--- src/rtl/sc_stream_decoder.sv ---
// Stochastic stream decoder: counts the ones in a unipolar bit stream of
// STREAM_LENGTH bits and presents the total through a valid/ready handshake.
module sc_stream_decoder #(
    parameter int unsigned STREAM_LENGTH = 16,
    parameter int unsigned CW            = $clog2(STREAM_LENGTH) + 1
) (
    input  logic          clk,
    input  logic          rst,
    input  logic          start,
    input  logic          bit_in,
    input  logic          bit_valid,
    output logic          bit_ready,
    output logic          out_valid,
    input  logic          out_ready,
    output logic [CW-1:0] count_out,
    output logic          busy,
    output logic          start_err
);

    localparam logic [1:0] IDLE  = 2'd0;
    localparam logic [1:0] ACCUM = 2'd1;
    localparam logic [1:0] HOLD  = 2'd2;

    // Index of the final bit; its acceptance closes the stream.
    localparam logic [CW-1:0] LAST_IDX = CW'(STREAM_LENGTH - 1);

    logic [1:0]    state_q,     state_d;
    logic [CW-1:0] bit_cnt_q,   bit_cnt_d;
    logic [CW-1:0] ones_cnt_q,  ones_cnt_d;
    logic [CW-1:0] count_q,     count_d;
    logic          start_err_q, start_err_d;

    logic          bit_accept;

    assign bit_accept = (state_q == ACCUM) && bit_valid;

    // State and datapath registers with synchronous reset.
    always_ff @(posedge clk) begin
        if (rst) begin
            state_q     <= IDLE;
            bit_cnt_q   <= '0;
            ones_cnt_q  <= '0;
            count_q     <= '0;
            start_err_q <= 1'b0;
        end else begin
            state_q     <= state_d;
            bit_cnt_q   <= bit_cnt_d;
            ones_cnt_q  <= ones_cnt_d;
            count_q     <= count_d;
            start_err_q <= start_err_d;
        end
    end

    // Next-state, counter and result logic.
    always_comb begin
        state_d     = state_q;
        bit_cnt_d   = bit_cnt_q;
        ones_cnt_d  = ones_cnt_q;
        count_d     = count_q;
        start_err_d = 1'b0;

        case (state_q)
            IDLE: begin
                if (start) begin
                    state_d    = ACCUM;
                    bit_cnt_d  = '0;
                    ones_cnt_d = '0;
                end
            end

            ACCUM: begin
                // A new request cannot preempt a stream in progress.
                if (start) begin
                    start_err_d = 1'b1;
                end
                if (bit_accept) begin
                    bit_cnt_d  = bit_cnt_q + CW'(1);
                    ones_cnt_d = ones_cnt_q + CW'(bit_in);
                    if (bit_cnt_q == LAST_IDX) begin
                        state_d = HOLD;
                        count_d = ones_cnt_q + CW'(bit_in);
                    end
                end
            end

            HOLD: begin
                if (out_ready) begin
                    // Handshake with a concurrent start chains straight into the next stream.
                    if (start) begin
                        state_d    = ACCUM;
                        bit_cnt_d  = '0;
                        ones_cnt_d = '0;
                    end else begin
                        state_d = IDLE;
                    end
                end else if (start) begin
                    start_err_d = 1'b1;
                end
            end

            default: begin
                state_d = IDLE;
            end
        endcase
    end

    // Outputs are either registers or pure decodes of the state register.
    assign bit_ready = (state_q == ACCUM);
    assign out_valid = (state_q == HOLD);
    assign busy      = (state_q != IDLE);
    assign count_out = count_q;
    assign start_err = start_err_q;

endmodule
--- config.mk ---
export PLATFORM = ihp-sg13g2
export DESIGN_NAME = sc_stream_decoder
export DESIGN_NICKNAME = d
export VERILOG_FILES = /design/src/rtl/sc_stream_decoder.sv
export SDC_FILE = /design/constraint.sdc
export NUM_CORES = 1
export LEC_CHECK = 0
export BUFFER_PORTS_ARGS = -buffer_cell sg13g2_buf_2
export CAP_MARGIN = 20
export CORE_AREA = 24 24 87 90
export CTS_CLUSTER_DIAMETER = 60
export CTS_CLUSTER_SIZE = 7
export DETAILED_ROUTE_END_ITERATION = 10
export DIE_AREA = 0 0 111 114
export HOLD_SLACK_MARGIN = 0.08
export PLACE_DENSITY = 0.71
export SETUP_SLACK_MARGIN = 0.05
export SLEW_MARGIN = 0
export SYNTH_ARGS = -nofsm -noshare
export SYNTH_HDL_FRONTEND = slang
export SYNTH_SLANG_ARGS = --single-unit
--- constraint.sdc ---
create_clock -name clk -period 1.5 [get_ports clk]
set_clock_uncertainty 0.2 [all_clocks]
set_input_delay 0.225 -clock clk [delete_from_list [all_inputs] [get_ports clk]]
set_output_delay 0.225 -clock clk [all_outputs]
set_load 0.005 [all_outputs]
==> run metrics <==
largest net degree at the start of global routing 9; Remaining DRCs 0; Worst path max stage delay 0.34 ns; Buffers & Inverters on Critical Path 2; VDD IR max 5.84 mV; Slew @ Worst Pin 0.316 ns; remaining antenna violation count 0; Reg2Reg Setup Slack roughly 0.18 ns; number of synthesized register bits 18; top cells by area, synth dfrbpq_1 (52%), a21oi_1 (5.9%), o21ai_1 (5.4%), nand2_1 (3.9%), nand2b_1 (3.7%); fin crit share 93.0%; Max-slew headroom 87.4%; Via density 5.35; Root Driver buf_2; Post-CTS Setup Repair Bufs 0; grt total ovfl 0; via count roughly 790; status complete, no violations; Core Area 0.00380 mm²; port bufs 14; post-DP HPWL 2.26 mm; vias in the first global route 822; crit path kind in -> reg; Fin Setup TNS 0 ns; Max clock buf depth 2; Switching Fraction 16.2%; share of layout cells above drive strength 1 13.5%; final cell count without fillers 148; P per Cell Area 433 mW/mm²; CP Data Arrival Time about 1.3 ns; max-fanout violation count 0; Critical Path Most Common Cell a21o_1; total track usage 3.49%; unrepaired setup endpoints after global routing false; htree depth 2; gp weighted congestion 0.476; Iter 0 DRT Violations 54; placed insts ~140; register share of total power 73.4%; initial antenna violation count 0; Detailed Routing Iterations Pass 1 4; yosys warns 1; Die H 114 µm; TritonCTS clock tree done; Pins Over Slew Limit 0; Critical Path RT 1.38 ns; Setup violations, final 0; Max Cap Violations 0; Post-Syn Instances 104; cell breakdown of the critical path dlygate4sd3_1 > buf_2 > and4_1 > nand2_1 > a21o_1 > a21o_1; Max FO, Critical Path 6; Worst path slowest cell dlygate4sd3_1; DR WL/cell 19.2 µm; clock power share 19.2%; fin util 54.6%; design area around 0.0021 mm²; initial core utilization 44.6%; Antenna diodes 0; Final WS setup approximately 0.10 ns; Overall Power 0.900 mW; WL final roughly 2.8 mm; post-route minimum period around 1.4 ns; Yosys cell types 26; top cell type's share of synthesized area 52.0%; setup slack at placement 0.205 ns; first-pass GRT wire length 4.77 mm; CP startpoint kind primary input; CP endpoint kind register; commonest non-fill, non-tap cell in the layout buf_2; hold slack about 0.11 ns; Tapcells 0; syn_area_per_cell around 16 µm²; Post-Syn Area around 0.0017 mm²; Hold Vio Cnt, Final 0; Ports 15; Final #Nets 154; Worst-path clk slew 0.05 ns; Pleak 115 nW; Die Wd 111 µm; logic gate share of total power 7.4%; Area growth, synth to finish 22.6%; Pint approximately 0.75 mW; CTS buffer count 5; Hold WC Path Type reg -> reg; Skew-Pair Late Insertion Delay 0.19 ns; Seq/Total Area, Yosys 52.0%; Placed Instance Area 0.00196 mm²; Top delay family on crit path buffers and inverters; FP Rows 16; post-synth top area cell dfrbpq_1; commonest non-fill, non-tap cells in the layout buf_2 (19), dfrbpq_1 (18), tiehi (18), a21oi_1 (11), o21ai_1 (10); Die ar. 0.0127 mm²; Max Freq 717 MHz; sw power 0.146 mW; CTS Sinks 18
cell families (layout without fill, tap and decap cells):
kind of cell | count (synthesis) | after routing | share of synthesized area [%]
other | 1 | 18 | 0.428
muxes | 1 | 1 | 1.07
buffers and inverters | 7 | 34 | 2.78
DFF | 18 | 18 | 52.0
AOI/OAI and AO/OA | 27 | 27 | 15.6
xor gates and xnor gates | 5 | 5 | 4.28
and+or+nand+nor | 45 | 45 | 23.8
worst reg2reg max path: stages, from the launching register on:
cell and delay (ns):
dfrbpq_1 0.26, mux2_1 0.21, a221oi_1 0.29, a21o_1 0.15
a21o_1 0.10
layout make-up:
class / count / area (µm²)
clock buffer: 5 / 45.4
clock inverter: 2 / 10.9
fill: 222 / 1730
inverter: 4 / 21.8
multi-input combinational: 78 / 758
sequential: 18 / 882
tie: 18 / 131
timing repair buffer: 23 / 229
Yosys cell counts, drive strengths merged:
master and number:
and2 5, a22oi 2, nand3 1, nand2 9, or2 1, nand3b 2, and4 1, a21oi 11
nor3 7, buf 3, mux2 1, nand4 1, inv 4, a21o 3, o21ai 10, a221oi 1
xnor2 2, and3 1, nor2b 2, tiehi 1, xor2 3, nand2b 7, dfrbpq 18, nor2 7
or3 1
metal layers:
layer / GRT usage (%) / routed length (µm) / vias up
Metal2: 9.29 / 1640 / 342
Metal1: - / - / 442
Metal4: 0 / 44 / 0
Metal5: 0 / 0 / -
Metal3: 5.23 / 1160 / 8
state kept, by name (all words and copies together), names as in the netlist:
| signal | cells |
|---|---|
| ones_cnt_q | 5 |
| count_out | 5 |
| state_q | 2 |
| start_err | 1 |
| bit_cnt_q | 5 |
power by group through the flow:
stage | Combinational [mW] | Clock (mW) | Sequential, mW
finish | 0.0663 | 0.173 | 0.661
global route | 0.0743 | 0.202 | 0.659
CTS | 0.0657 | 0.181 | 0.660
detailed placement | 0.0595 | 0 | 0.671
global placement | 0.0583 | 0 | 0.670
floorplan | 0.0386 | 0 | 0.669
what timing repair did:
action / in CTS / in global routing
endpoints found under the setup margin: 0 / 0
hold endpoints to repair: 5 / 0
resized for setup: 0 / 0
hold buffers: 4 / 0
path summary, 6_finish.rpt:
| kind | startpoint | to | cells after the start |
|---|---|---|---|
| max | bit_in | ones_cnt_q[4] | 6 |
| min | bit_cnt_q[3] | bit_cnt_q[3] | 2 |
| max reg2reg | state_q[0] | ones_cnt_q[4] | 4 |
| min reg2reg | bit_cnt_q[3] | bit_cnt_q[3] | 2 |
Note: power is estimated with default switching activity, not from simulation.
